## config.mk

```make
export PLATFORM = asap7
export DESIGN_NAME = pc_unit
export DESIGN_NICKNAME = d
export VERILOG_FILES = /design/src/rtl/pc_unit.sv
export SDC_FILE = /design/constraint.sdc
export NUM_CORES = 1
export LEC_CHECK = 0
export ABC_AREA = 1
export BUFFER_PORTS_ARGS = -buffer_cell BUFx2_ASAP7_75t_R
export CAP_MARGIN = 20
export CORE_MARGIN = 1
export CORE_UTILIZATION = 25
export CORNER = TC
export DETAILED_ROUTE_END_ITERATION = 8
export GPL_ROUTABILITY_DRIVEN = 0
export PLACE_DENSITY = 0.48
export SLEW_MARGIN = 15
export SYNTH_ARGS = -nofsm -noshare
export SYNTH_HDL_FRONTEND = slang
export SYNTH_SLANG_ARGS = --single-unit
```

## constraint.sdc

```tcl
# times in ps, capacitances in fF
create_clock -name clk -period 320 [get_ports clk]
set_clock_uncertainty 5 [all_clocks]
set_input_delay 0 -clock clk [delete_from_list [all_inputs] [get_ports clk]]
set_output_delay 0 -clock clk [all_outputs]
set_load 1 [all_outputs]
```

## src/rtl/pc_unit.sv

```systemverilog
// pc_unit: program-counter unit for the single-cycle RISC-V core.
// Holds the fetch address and chooses the next PC from four sources:
// sequential step, branch/jump redirect, trap entry and trap return.
// Also flags misaligned redirects, captures the EPC on trap entry and
// counts retired instructions.
//
// Ports:
//   clk, reset       clock and synchronous active-high reset
//   stall            hold the PC this cycle
//   redirect_valid   branch/jump taken; redirect_target is the new PC
//   trap_req         enter the trap handler at TRAP_VEC
//   trap_ret         return from trap to epc
//   address          current fetch PC (registered)
//   pc_plus_step     address + STEP (combinational, wraps)
//   pc_valid         address is a valid fetch this cycle
//   misaligned       one-cycle pulse after a misaligned redirect was trapped
//   epc              PC saved at the last trap entry (registered)
//   instret          retired-instruction count (registered, wraps)
module pc_unit #(
    parameter int unsigned       XLEN      = 32,
    parameter logic [XLEN-1:0]   RESET_VEC = XLEN'(32'h0),
    parameter logic [XLEN-1:0]   TRAP_VEC  = XLEN'(32'h100),
    parameter int unsigned       ALIGN     = 2,
    parameter int unsigned       CNT_W     = 32
) (
    input  logic              clk,
    input  logic              reset,
    input  logic              stall,
    input  logic              redirect_valid,
    input  logic [XLEN-1:0]   redirect_target,
    input  logic              trap_req,
    input  logic              trap_ret,
    output logic [XLEN-1:0]   address,
    output logic [XLEN-1:0]   pc_plus_step,
    output logic              pc_valid,
    output logic              misaligned,
    output logic [XLEN-1:0]   epc,
    output logic [CNT_W-1:0]  instret
);

    localparam logic [XLEN-1:0] STEP       = XLEN'(1) << ALIGN;
    // Low address bits that must be zero; all-zero mask when ALIGN == 0.
    localparam logic [XLEN-1:0] ALIGN_MASK = STEP - XLEN'(1);

    typedef enum logic [1:0] {
        BOOT = 2'd0,
        RUN  = 2'd1,
        TRAP = 2'd2
    } state_t;

    state_t state;
    logic   target_misaligned;

    assign target_misaligned = |(redirect_target & ALIGN_MASK);
    assign pc_plus_step      = address + STEP;
    assign pc_valid          = (state == RUN);

    // Next-PC selection FSM; BOOT and TRAP are single bubble cycles that ignore inputs.
    always_ff @(posedge clk) begin
        if (reset) begin
            state      <= BOOT;
            address    <= RESET_VEC;
            epc        <= '0;
            instret    <= '0;
            misaligned <= 1'b0;
        end else begin
            misaligned <= 1'b0;
            unique case (state)
                BOOT: state <= RUN;
                TRAP: state <= RUN;
                RUN: begin
                    if (trap_req) begin
                        epc     <= address;
                        address <= TRAP_VEC;
                        state   <= TRAP;
                    end else if (redirect_valid && target_misaligned) begin
                        misaligned <= 1'b1;
                        epc        <= address;
                        address    <= TRAP_VEC;
                        state      <= TRAP;
                    end else if (redirect_valid) begin
                        // Redirect takes precedence over stall.
                        address <= redirect_target;
                        instret <= instret + CNT_W'(1);
                    end else if (trap_ret) begin
                        address <= epc;
                        instret <= instret + CNT_W'(1);
                    end else if (!stall) begin
                        address <= pc_plus_step;
                        instret <= instret + CNT_W'(1);
                    end
                end
                default: state <= BOOT;
            endcase
        end
    end

endmodule

```

### Yosys cells after proc, flatten, opt, wreduce, memory -nomap -nowiden

Index checks and enable logic that the tools add are counted.

* register bits after elaboration: 99
* bits of input ports: 38
* word-level logic and storage cells: 38

* reductions and logical operators: 9
* muxes and demuxes: 14
* bitwise gates (word level): 3
* equal/unequal tests: 5
* $add $sub $neg: 2

Operator list (count)
* 32-bit two-way mux: 10
* 32-bit by 1-bit adder with 32-bit output, second input constant: 1
* 32-bit by 3-bit adder with 32-bit output, second input constant: 1
* 5-bit by 1-bit != test with 1-bit output, second input constant: 1
* 2-bit two-way mux: 2
* 2-bit one-hot mux with 2 select lines: 1
* 2-bit AND reduction: 2
* 4-bit AND reduction: 1
* 2-bit OR reduction: 2
* 3-bit by 1-bit != test with 1-bit output, second input constant: 1
* 3-bit by 2-bit != test with 1-bit output, second input constant: 1
* 1-bit inverter: 3
* 3-bit OR reduction: 1
* 2-bit by 1-bit == test with 1-bit output, second input constant: 1
* 2-bit == test, second input constant: 1
* 2-bit zero test: 1
* 2-bit nonzero test: 1
* 1-bit logical AND: 1
* 1-bit two-way mux: 1

### Longest topological paths before layout

Gate-level depths: netlist (run 1).

* word-level depth: 6
* gate-level depth with buffers: 10
* depth with buffers taken out: 10

### Least setup slack after synthesis (run 1)

OpenSTA, ideal clock, no wires.

* path type: register -> register
* from: register address[2]
* to: register address[21]
* data arrival time: 267.5 ps
* setup time: 21.5 ps
* path slack: 26.0 ps
* cell stages (with the launch flop): 9
* period minus slack after synthesis: 294.0 ps
* required time: 293.5 ps
* buffers on the path: 0
* path through: DFFHQNx1 -> NOR2x2 -> NAND2x2 -> NOR2x2 -> NAND3x1 -> XOR2x2 -> AOI21x1 -> OAI21x1 -> AOI21x1

* longest elaborated chain between the ends: 6

Ends and longest elaborated chain
* start, declared: RTL line 33 `output logic [XLEN-1:0] address,`
* start signal, assigned: RTL line 83 `address <= redirect_target;`
* start signal, assigned: RTL line 86 `address <= epc;`
* start signal, assigned: RTL line 89 `address <= pc_plus_step;`
* 32-bit by 3-bit adder with 32-bit output: RTL line 55 `assign pc_plus_step = address + STEP;`
* 32-bit two-way mux: RTL line 88 `end else if (!stall) begin`
* 32-bit two-way mux: RTL line 85 `end else if (trap_ret) begin`
* 32-bit two-way mux: RTL line 81 `end else if (redirect_valid) begin`
* 32-bit two-way mux: RTL line 76 `end else if (redirect_valid && target_misaligned) begin`
* 32-bit two-way mux: RTL line 72 `if (trap_req) begin`

Every way passes these cells. The select of a mux whose other input is x is not followed.
A chain may end at the register's enable or synchronous reset.

### Final worst setup path (run 1)

* from: register address[7]
* to: output port pc_plus_step[26]

* longest elaborated chain between the ends: 1

Ends and longest elaborated chain
* 32-bit by 3-bit adder with 32-bit output: RTL line 55
* end, declared: RTL line 34 `output logic [XLEN-1:0] pc_plus_step,`

Every way passes these cells.

==> reports/metrics.yaml, run 1 <==
setup_viol: 0
synth_seq_cells: 99
dr_wl_m4_um: 230
final_util_pct: 33.9
rsz0062_at_grt: "yes"
die_x_um: 21.5
place_ws_ps: 18.1
n_antenna_cell: 0
cts.sinks: 99
setup_slack_ps: 2.83
crit_buf_inv: 1
start_util_pct: 25.5
numCtsBuffers: 9
postPlaceCellArea_um2: 110
startpoint_type: "flip-flop"
synthFlopType: "DFFHQNx1"
port_buffers: 167
htree_levels: 3
grt_overflow: 0
synthesis.nets: 867
peakVddDrop_v: 0.00235
cellPowerDensity_nw_per_um2: 6540
yosys-top-cells-area: "DFFHQNx1, NAND2x1, AOI21x1, INVx1, NOR2x1"
crit_slowest_cell: "DFFHQNx1"
wl_m3_um: 1370
num_io_pins: 168
nNetsFinal: 1182
dieArea_um2: 460
dpl.hpwl_um: 2120
cts_tree: "built"
grt_max_degree: 46
clock_path_buffers: 2
ant_nets: 0
cp_max_fo: 6
syn_area_um2: 94.6
die_height_um: 21.5
slew_violations: 0
clock_latency_ps: 70
cpPeakStageDelay_ps: 69
fillCellCount: 1965
multi_input_area_um2: 57.7
crit_required_ps: 315
hold_path.class: "input port to flip-flop"
rows: 71
hold_violations: 0
vias_per_cell: 6.23
finalPower_mw: 0.825
drt-initial-drc-count: 94
synth_top_cell_by_area: "DFFHQNx1"
synth_cell_types: 33
yosysSeqAreaShare_pct: 30.5
yosys_warnings: 1
grt_pass1_vias: 7614
wl_per_cell_um: 2.18
drive_gt1_share_pct: 48.5
slew_headroom_pct: 43.1
crit_type: "flip-flop to primary output"
crit_chain: "NOR2x1 > NAND2x1 > NOR2x2 > NAND2x2 > OR2x2 > AND2x2 > BUFx3"
drc_errors: 0
clk_transition_reported_paths_ps: 34
syn_inst: 829
synthArstFlopShare_pct: 0
wl_um: 2810
critPathCaptureType: "primary output"
grt_pass1_wl_um: 4150
hold_slack_ps: 6.34
tightest_slew_ps: 182
regArea_um2: 28.9
core_um2: 372
p_leak_nw: 124
route.vias.total: 8038
m2Wirelength_um: 1130
min_period_over_period_pct: 99.1
grt_usage_pct: 7.35
cts_root_buffer: "BUFx4"
cpLargestDelayFamily: "simple AND/OR/NAND/NOR gates"
crit_arrival_ps: 312
firstDrtPassIters: 4
design_area_um2: 126
outcome: "finished clean"
area_growth_pct: 33.3
syn_avg_cell_area_um2: 0.114
finalCriticalPeriod_ps: 317
synth_top_area_share_pct: 30.5
fmaxAchievable_ghz: 3.15
maxCapViolations: 0
==> metrics by stage <==
step	std cells	setup TNS (ps)
floorplan	829	0
global placement	1123	0
detailed placement	1123	0
CTS	1281	-14.3
global route	1291	-116
finish	1291	0
==> what timing repair did <==
item                                   4_1_cts  5_1_grt
endpoints found under the hold margin       36        0
hold buffers                               101        0
setup buffers                               41       10
gates resized for setup                     25       25
pin swaps                                   28       26
setup endpoints to repair                   16       20
==> kinds of logic (layout without fill, tap and decap cells) <==
family | count (synthesis) | count (layout) | synth area share [%]
AO/OA/AOI/OAI | 215 | 215 | 25.3
buffers and inverters | 181 | 501 | 9.92
XOR/XNOR | 17 | 17 | 2.88
AND/OR/NAND/NOR | 317 | 317 | 31.4
flip-flops | 99 | 99 | 30.5
==> final cells by class <==
type,count,share of cell area (%)
multi-input cells,549,45.7
flip-flops and latches,99,22.9
repair buffers,345,21.4
inverters,140,5.00
well taps,142,3.28
clock buffers,13,1.46
clock inverters,3,0.231
==> state kept, by name, summed over array words and instances, names as in the netlist <==
register and count:
address 32, misaligned 1, instret 32, state 2, epc 32
==> tightest hold or removal path, cell delays in order <==
cell	delay, ps
BUFx2	18
NOR2x1	13
AOI21x1	13
NAND2x2	23
AO21x1	21
NOR2x1	9
==> layer usage <==
metal	track usage (%)	vias to the layer above	share of wire [%]
M7	0	-	0
M6	0	0	0
M5	1.40	0	2.6
M4	2.76	86	8.2
M3	15.2	347	49
M2	16.2	4350	40
M1	-	3255	-
==> cell usage after synthesis (all sizes together) (10+ instances only) <==
master,count
NAND2,149
INV,140
DFFHQN,99
NOR2,72
AOI21,54
OA21,45
BUF,41
AND2,40
OAI21,40
OA211,39
AO21,32
AND3,24
XOR2,17
NAND3,10
==> final timing paths <==
| check | startpoint | end | slack [ps] | cells after the start |
|---|---|---|---|---|
| worst max-delay path | address[7] | pc_plus_step[26] | 3 | 7 |
| worst min-delay path | trap_ret | instret[0] | 6 | 6 |
| worst max register to register | state[0] | address[10] | 16 | 9 |
| worst min register to register | instret[28] | instret[28] | 55 | 1 |
==> cell usage in the layout (no fill, tap or decap), types with 2 or more instances in the layout <==
cell type | Yosys | final
INVx1 | 136 | 132
NAND2x2 | 7 | 18
BUFx3 | 3 | 90
BUFx4 | 1 | 9
OAI21x1 | 40 | 40
NAND2x1 | 142 | 131
NAND3x1 | 9 | 8
OR3x1 | 7 | 7
AND2x2 | 39 | 37
XOR2x2 | 17 | 17
DFFHQNx2 | 0 | 5
AO31x2 | 2 | 2
AO21x1 | 32 | 32
OA21x2 | 45 | 45
NAND3x2 | 1 | 2
OR2x2 | 6 | 6
OA211x2 | 39 | 39
BUFx6f | 1 | 5
DFFHQNx1 | 99 | 94
AND2x4 | 1 | 3
AND3x1 | 24 | 23
INVx2 | 2 | 6
NOR2x1 | 66 | 59
BUFx2 | 36 | 250
BUFx10 | 0 | 3
INVx5 | 1 | 2
NOR2x2 | 6 | 13
AND4x1 | 5 | 5
NOR3x1 | 3 | 3
AOI21x1 | 54 | 54
==> power breakdown <==
group          switching (mW)  total (mW)  internal [mW]
logic                  0.0939       0.181         0.0866
registers             0.00733       0.390          0.383
clock network           0.137       0.254          0.117
(Power assumes the default switching activity.)
==> run 2: changes to the inputs <==
--- a/config.mk
+++ b/config.mk
@@ -5,7 +5,6 @@
 export SDC_FILE = /design/constraint.sdc
 export NUM_CORES = 1
 export LEC_CHECK = 0
-export ABC_AREA = 1
 export BUFFER_PORTS_ARGS = -buffer_cell BUFx2_ASAP7_75t_R
 export CAP_MARGIN = 20
 export CORE_MARGIN = 1
==> run 2 against run 1 <==
The flow now finishes with violations (setup timing). Synthesized area fell by 14%. Hold slack got worse by 1.7 ps. Critical path depth fell by 1. Register-to-register slack got worse by 45 ps. Global-route usage rose by 0.11 points. Critical endpoint is now pc_plus_step[20]. First-iteration DRC count rose by 130%. Cell count fell by 13%. Synthesized cell count fell by 19%. Fmax fell by 13%. Setup slack got worse by 49 ps. Sequential power barely moved.
==> reports/metrics.yaml, run 2 <==
outcome: "finished, violations left"
violations: "setup timing"
numCtsBuffers: 9  # unchanged
slew_headroom_pct: 64.2  # +21 points
tightest_slew_ps: 115  # -67.5 ps
final_common_cell: "BUFx2"
synth_seq_cells: 99  # unchanged
dr_wl_m4_um: 210  # -8.7%
ant_nets: 0  # unchanged
reg_top3: "address x32, epc x32, instret x32"
crit_slowest_cell: "DFFHQNx1"
die_x_um: 20.0  # -6.6%
clockPowerShare_pct: 29.2  # -1.6 points
crit_arrival_ps: 362  # +49 ps
cts_tree: "built"
startpoint_type: "flip-flop"
grt_max_degree: 47  # +2.2%
highest_layer: "M5"
grt_pass1_wl_um: 3770  # -9.2%
wl_m3_um: 1100  # -20%
design_area_um2: 113  # -10%
sw_frac_of_total_pct: 28.5  # -0.41 points
dieArea_um2: 401  # -13%
reg2reg_depth: 8  # -1
synthFlopType: "DFFHQNx1"
syn_area_um2: 81.3  # -14%
finalPower_mw: 0.788  # -4.4%
place_inst: 996  # -11%
n_antenna_cell: 0  # unchanged
cts_root_buffer: "BUFx4"
syn_avg_cell_area_um2: 0.121  # +6.3%
synth_top_area_share_pct: 35.5  # +5.0 points
hold_violations: 0  # unchanged
crit_type: "flip-flop to primary output"
nNetsFinal: 1030  # -13%
dpl.hpwl_um: 1820  # -14%
setup_slack_ps: -46.7  # -49.5 ps
route.vias.total: 7448  # -7.3%
p_seq_share_pct: 49.9  # +2.6 points
drc_errors: 0  # unchanged
internal_power_mw: 0.564  # -3.8%
crit_chain: "OR5x1 > OR4x2 > BUFx3 > OR3x1 > XNOR2x2 > BUFx2"
power_frac_comb_pct: 20.9  # -1.0 points
postPlaceCellArea_um2: 101  # -8.9%
hold_slack_ps: 4.67  # -1.67 ps
crit_required_ps: 315  # about the same
hold_path.class: "input port to flip-flop"
grt_pass1_vias: 6945  # -8.8%
p_leak_nw: 122  # -1.1%
rsz0062_at_grt: "yes"
num_io_pins: 168  # unchanged
fillCellCount: 1652  # -16%
slew_violations: 0  # unchanged
min_period_over_period_pct: 115  # +15 points
yosys-top-cells-area: "DFFHQNx1, INVx1, XNOR2x2, OA211x2, NAND2x1"
core_um2: 320  # -14%
port_buffers: 167  # unchanged
start_util_pct: 25.4  # -0.10 points
final_cell_mix: "BUFx2, INVx1, DFFHQNx1, BUFx3, NAND2x1"
wl_um: 2490  # -11%
cellPowerDensity_nw_per_um2: 6970  # +6.6%
htree_levels: 3  # unchanged
cpLargestDelayFamily: "simple AND/OR/NAND/NOR gates"
yosysMostFrequentCell: "INVx1"
grt_overflow: 0  # unchanged
die_height_um: 20.0  # -6.6%
m2Wirelength_um: 1100  # -3.3%
yosys_warnings: 1  # unchanged
setup_viol: 42  # +42
finalCriticalPeriod_ps: 367  # +49.5 ps
synth_cell_types: 31  # -6.1%
worst-path-stages: 6  # -1
peakVddDrop_v: 0.00331  # +40%
clock_path_buffers: 2  # unchanged
yosysSeqAreaShare_pct: 35.5  # +5.0 points
rows: 66  # -7.0%
clk_transition_reported_paths_ps: 30  # -4 ps
drt-initial-drc-count: 219  # +130%
cp_max_fo: 6  # unchanged
firstDrtPassIters: 4  # unchanged
final-instance-count-excl-fill: 1129  # -13%
cpPeakStageDelay_ps: 59  # -10 ps
yosys-top-cells-count: "INVx1, DFFHQNx1, NAND2x1, BUFx2, OA211x2"
p_sw_mw: 0.225  # -5.8%
vias_per_cell: 6.60  # +6.0%
clock_latency_ps: 70  # about the same
synthArstFlopShare_pct: 0  # unchanged
wl_per_cell_um: 2.20  # +1.3%
syn_inst: 670  # -19%
crit_buf_inv: 2  # +1
area_growth_pct: 39.2
fin_tns_setup_ps: -845  # -845 ps
synth_top_cell_by_area: "DFFHQNx1"
grt_usage_pct: 7.46  # +0.11 points
drive_gt1_share_pct: 53.8  # +5.3 points
synthesis.nets: 708  # -18%
whs_path_depth: 5  # -1
critPathCaptureType: "primary output"
fmaxAchievable_ghz: 2.73  # -13%
cts.sinks: 99  # unchanged
maxCapViolations: 0  # unchanged
-- run 2: cell count changes after synthesis, sizes merged, moves of 14 or more --
cell and delta:
AO32 +19, AOI21 -45, INV -35, NAND2 -101, NOR2 -59, OA21 -18, OAI21 -19, OR2 +20
OR3 +30, OR4 +22, OR5 +14, XNOR2 +31, XOR2 -16
-- run 2: stage by stage --
stage	worst slack (ps)	utilization, %
5_1_grt	-63.4	35.3
2_1_floorplan	-38.0	-
6_report	-46.7	35.3
4_1_cts	-54.3	34.9
3_5_place_dp	-29.6	31.4
3_3_place_gp	-30.1	31.4
-- run 2: path summary, 6_finish.rpt --
kind,endpoint,start,slack [ps]
worst max-delay path,pc_plus_step[20],address[6],-47
worst min-delay path,address[15],redirect_target[15],5
worst max register to register,address[15],address[2],-29
worst min register to register,instret[31],instret[31],61
-- run 2: cell families (layout without fill, tap and decap cells) --
logic type | count (synthesis) | count (layout) | share of synthesized area [%]
XOR/XNOR | 32 | 32 | 6.37
flip-flops | 99 | 99 | 35.5
AO/OA/AOI/OAI | 168 | 168 | 23.3
buffers and inverters | 147 | 474 | 9.53
AND/OR/NAND/NOR | 224 | 224 | 25.3
-- run 2: layer usage --
layer | GRT usage [%] | vias up
M2 | 18.1 | 4073
M5 | 1.79 | 0
M1 | - | 2922
M6 | 0 | 0
M7 | 0 | -
M3 | 13.8 | 368
M4 | 2.78 | 85
-- run 2: repair_timing --
action / CTS / global route
cloned: 0 / 0
setup buffers: 17 / 13
pin swaps: 23 / 15
hold buffers: 87 / 1
hold endpoints to repair: 38 / 1
setup endpoints to repair: 35 / 49
resized for setup: 39 / 10
-- run 2: area by class of cell --
class	instances	area (µm²)	share of cell area [%]
clock buffers	13	1.56	1.38
well taps	132	3.85	3.40
clock inverters	3	0.321	0.284
flip-flops and latches	99	28.9	25.5
repair buffers	353	28.7	25.4
inverters	105	4.61	4.07
multi-input cells	424	45.2	39.9
-- run 2: power by group through the flow --
stage	sequential (mW)	clock, mW	combinational [mW]
floorplan	0.410	0	0.0978
global placement	0.410	0	0.146
detailed placement	0.410	0	0.146
CTS	0.393	0.236	0.165
global route	0.394	0.246	0.174
finish	0.393	0.230	0.165
-- run 2: worst min-delay path: cells and delay by family --
kind	cells	cell delay [ps]
AND/OR/NAND/NOR	1	21
AO/OA/AOI/OAI	1	24
buffers and inverters	3	48
==> run 3: changes to the inputs <==
--- a/config.mk
+++ b/config.mk
@@ -13,6 +13,7 @@
 export DETAILED_ROUTE_END_ITERATION = 8
 export GPL_ROUTABILITY_DRIVEN = 0
 export PLACE_DENSITY = 0.48
+export SETUP_SLACK_MARGIN = 2.0
 export SLEW_MARGIN = 15
 export SYNTH_ARGS = -nofsm -noshare
 export SYNTH_HDL_FRONTEND = slang
==> run 3 against run 2 <==
The run still ends with setup timing unresolved. Die area unchanged. Critical path depth increased by 2. Total power increased by 11%. Sequential cell count did not move. Fmax down 1.2%. Critical endpoint is now pc_plus_step[22].
==> reports/metrics.yaml, run 3 (same netlist as run 2, synthesis figures left out) <==
grt_usage_pct: 7.54  # +0.083 points
grt_pass1_wl_um: 3800  # +0.88%
area_growth_pct: 40.7
fin_tns_setup_ps: -997  # -152 ps
die_height_um: 20.0  # unchanged
cellPowerDensity_nw_per_um2: 7650  # +9.7%
die_x_um: 20.0  # unchanged
crit_arrival_ps: 366  # +5 ps
maxCapViolations: 0  # unchanged
grt_overflow: 0  # unchanged
final_cell_mix: "BUFx2, INVx1, DFFHQNx1, BUFx3, NAND2x1"
grt_use_m3_pct: 14.1  # +0.27 points
ant_nets: 0  # unchanged
cpPeakStageDelay_ps: 68  # +9 ps
slew_headroom_pct: 55.0  # -9.1 points
hold_path.class: "input port to flip-flop"
grtUsagem2_pct: 18.4  # +0.30 points
clk_transition_reported_paths_ps: 31  # +2 ps
setup_viol: 41  # -2.4%
fmaxAchievable_ghz: 2.69  # -1.2%
firstDrtPassIters: 4  # unchanged
finalPower_mw: 0.874  # +11%
n_antenna_cell: 0  # unchanged
cpLargestDelayFamily: "simple AND/OR/NAND/NOR gates"
core_um2: 320  # unchanged
min_period_over_period_pct: 116  # +1.4 points
drt-initial-drc-count: 120  # -45%
reg_top3: "address x32, epc x32, instret x32"
drc_errors: 0  # unchanged
dpl.hpwl_um: 1820  # about the same
crit_required_ps: 315  # about the same
drive_gt1_share_pct: 53.8  # unchanged
clock_latency_ps: 69  # about the same
dr_wl_m4_um: 193  # -8.1%
crit_type: "flip-flop to primary output"
vias_per_cell: 6.58  # -0.21%
grt_busiest_layer: "M2"
crit_slowest_cell: "DFFHQNx1"
grt_pass1_vias: 6973  # +0.40%
reg2reg_depth: 7  # -1
num_io_pins: 168  # unchanged
grtUsagem4_pct: 2.41  # -0.37 points
htree_levels: 3  # unchanged
hold_violations: 0  # unchanged
cp_max_fo: 6  # unchanged
wl_per_cell_um: 2.25  # +1.9%
finalCriticalPeriod_ps: 371  # +4.61 ps
peakVddDrop_v: 0.00253  # -24%
grt_max_degree: 41  # -13%
clock_path_buffers: 2  # unchanged
wl_um: 2540  # +1.9%
cts.sinks: 99  # unchanged
crit_chain: "OR4x1 > BUFx6f > OR3x1 > OR4x1 > BUFx3 > OA21x2 > NOR2x1 > BUFx3"
cts_root_buffer: "BUFx4"
worst-path-stages: 8  # +2
final_common_cell: "BUFx2"
route.vias.total: 7432  # -0.21%
port_buffers: 167  # unchanged
nNetsFinal: 1030  # unchanged
startpoint_type: "flip-flop"
dieArea_um2: 401  # unchanged
final_util_pct: 35.7  # +0.37 points
rows: 66  # unchanged
slew_violations: 0  # unchanged
p_leak_nw: 125  # +1.9%
tightest_slew_ps: 144  # +29.2 ps
whs_path_depth: 5  # unchanged
start_util_pct: 25.4  # unchanged
outcome: "finished, violations left"
m2Wirelength_um: 1140  # +4.0%
wl_m3_um: 1120  # +1.4%
crit_buf_inv: 3  # +1
numCtsBuffers: 9  # unchanged
rsz0062_at_grt: "yes"
critPathCaptureType: "primary output"
violations: "setup timing"
fillCellCount: 1652  # unchanged
setup_slack_ps: -51.3  # -4.61 ps
cts_tree: "built"
-- run 3: area by class of cell --
type	instances	area, µm²	area share [%]
repair buffers	353	28.9	25.3
clock inverters	1	0.102	0.0893
multi-input cells	424	45.2	39.5
inverters	105	4.61	4.03
well taps	132	3.85	3.37
clock buffers	15	2.76	2.41
flip-flops and latches	99	28.9	25.3
-- run 3: final timing paths --
path	from	endpoint	slack, ps
setup reg to reg	instret[5]	instret[28]	-35
hold reg to reg	instret[31]	instret[31]	62
hold / removal	redirect_target[29]	address[29]	4
setup / recovery	address[15]	pc_plus_step[22]	-51
-- run 3: layer usage --
layer / share of wire [%] / vias to the layer above
M1: - / 2923
M4: 7.6 / 96
M7: 0 / -
M5: 3.2 / 0
M3: 44 / 391
M6: 0 / 0
M2: 45 / 4022
-- run 3: worst min-delay path, delay by kind of cell --
kind                   cells  cell delay, ps
buffers and inverters      3              50
AO/OA/AOI/OAI              2              45
-- run 3: what timing repair did --
action / in CTS / in global routing
hold endpoints to repair: 38 / 1
hold buffers: 88 / 1
setup endpoints to repair: 42 / 51
pin swaps: 21 / 25
setup buffers: 18 / 9
resized for setup: 42 / 12
-- run 3: stage by stage --
stage | worst slack (ps) | hold slack [ps] | cells | area [µm²]
6_report | -51.3 | 4.27 | 1129 | 114
3_5_place_dp | -31.0 | 24.8 | 998 | 101
2_1_floorplan | -38.0 | 3.86 | 670 | 81.4
3_3_place_gp | -30.3 | 25.7 | 998 | 101
4_1_cts | -56.5 | 0.190 | 1120 | 113
5_1_grt | -67.7 | 0.0184 | 1129 | 114
-- run 3: power breakdown --
part | internal, mW | switching [mW]
combinational | 0.0859 | 0.0793
sequential | 0.383 | 0.0104
clock | 0.178 | 0.138
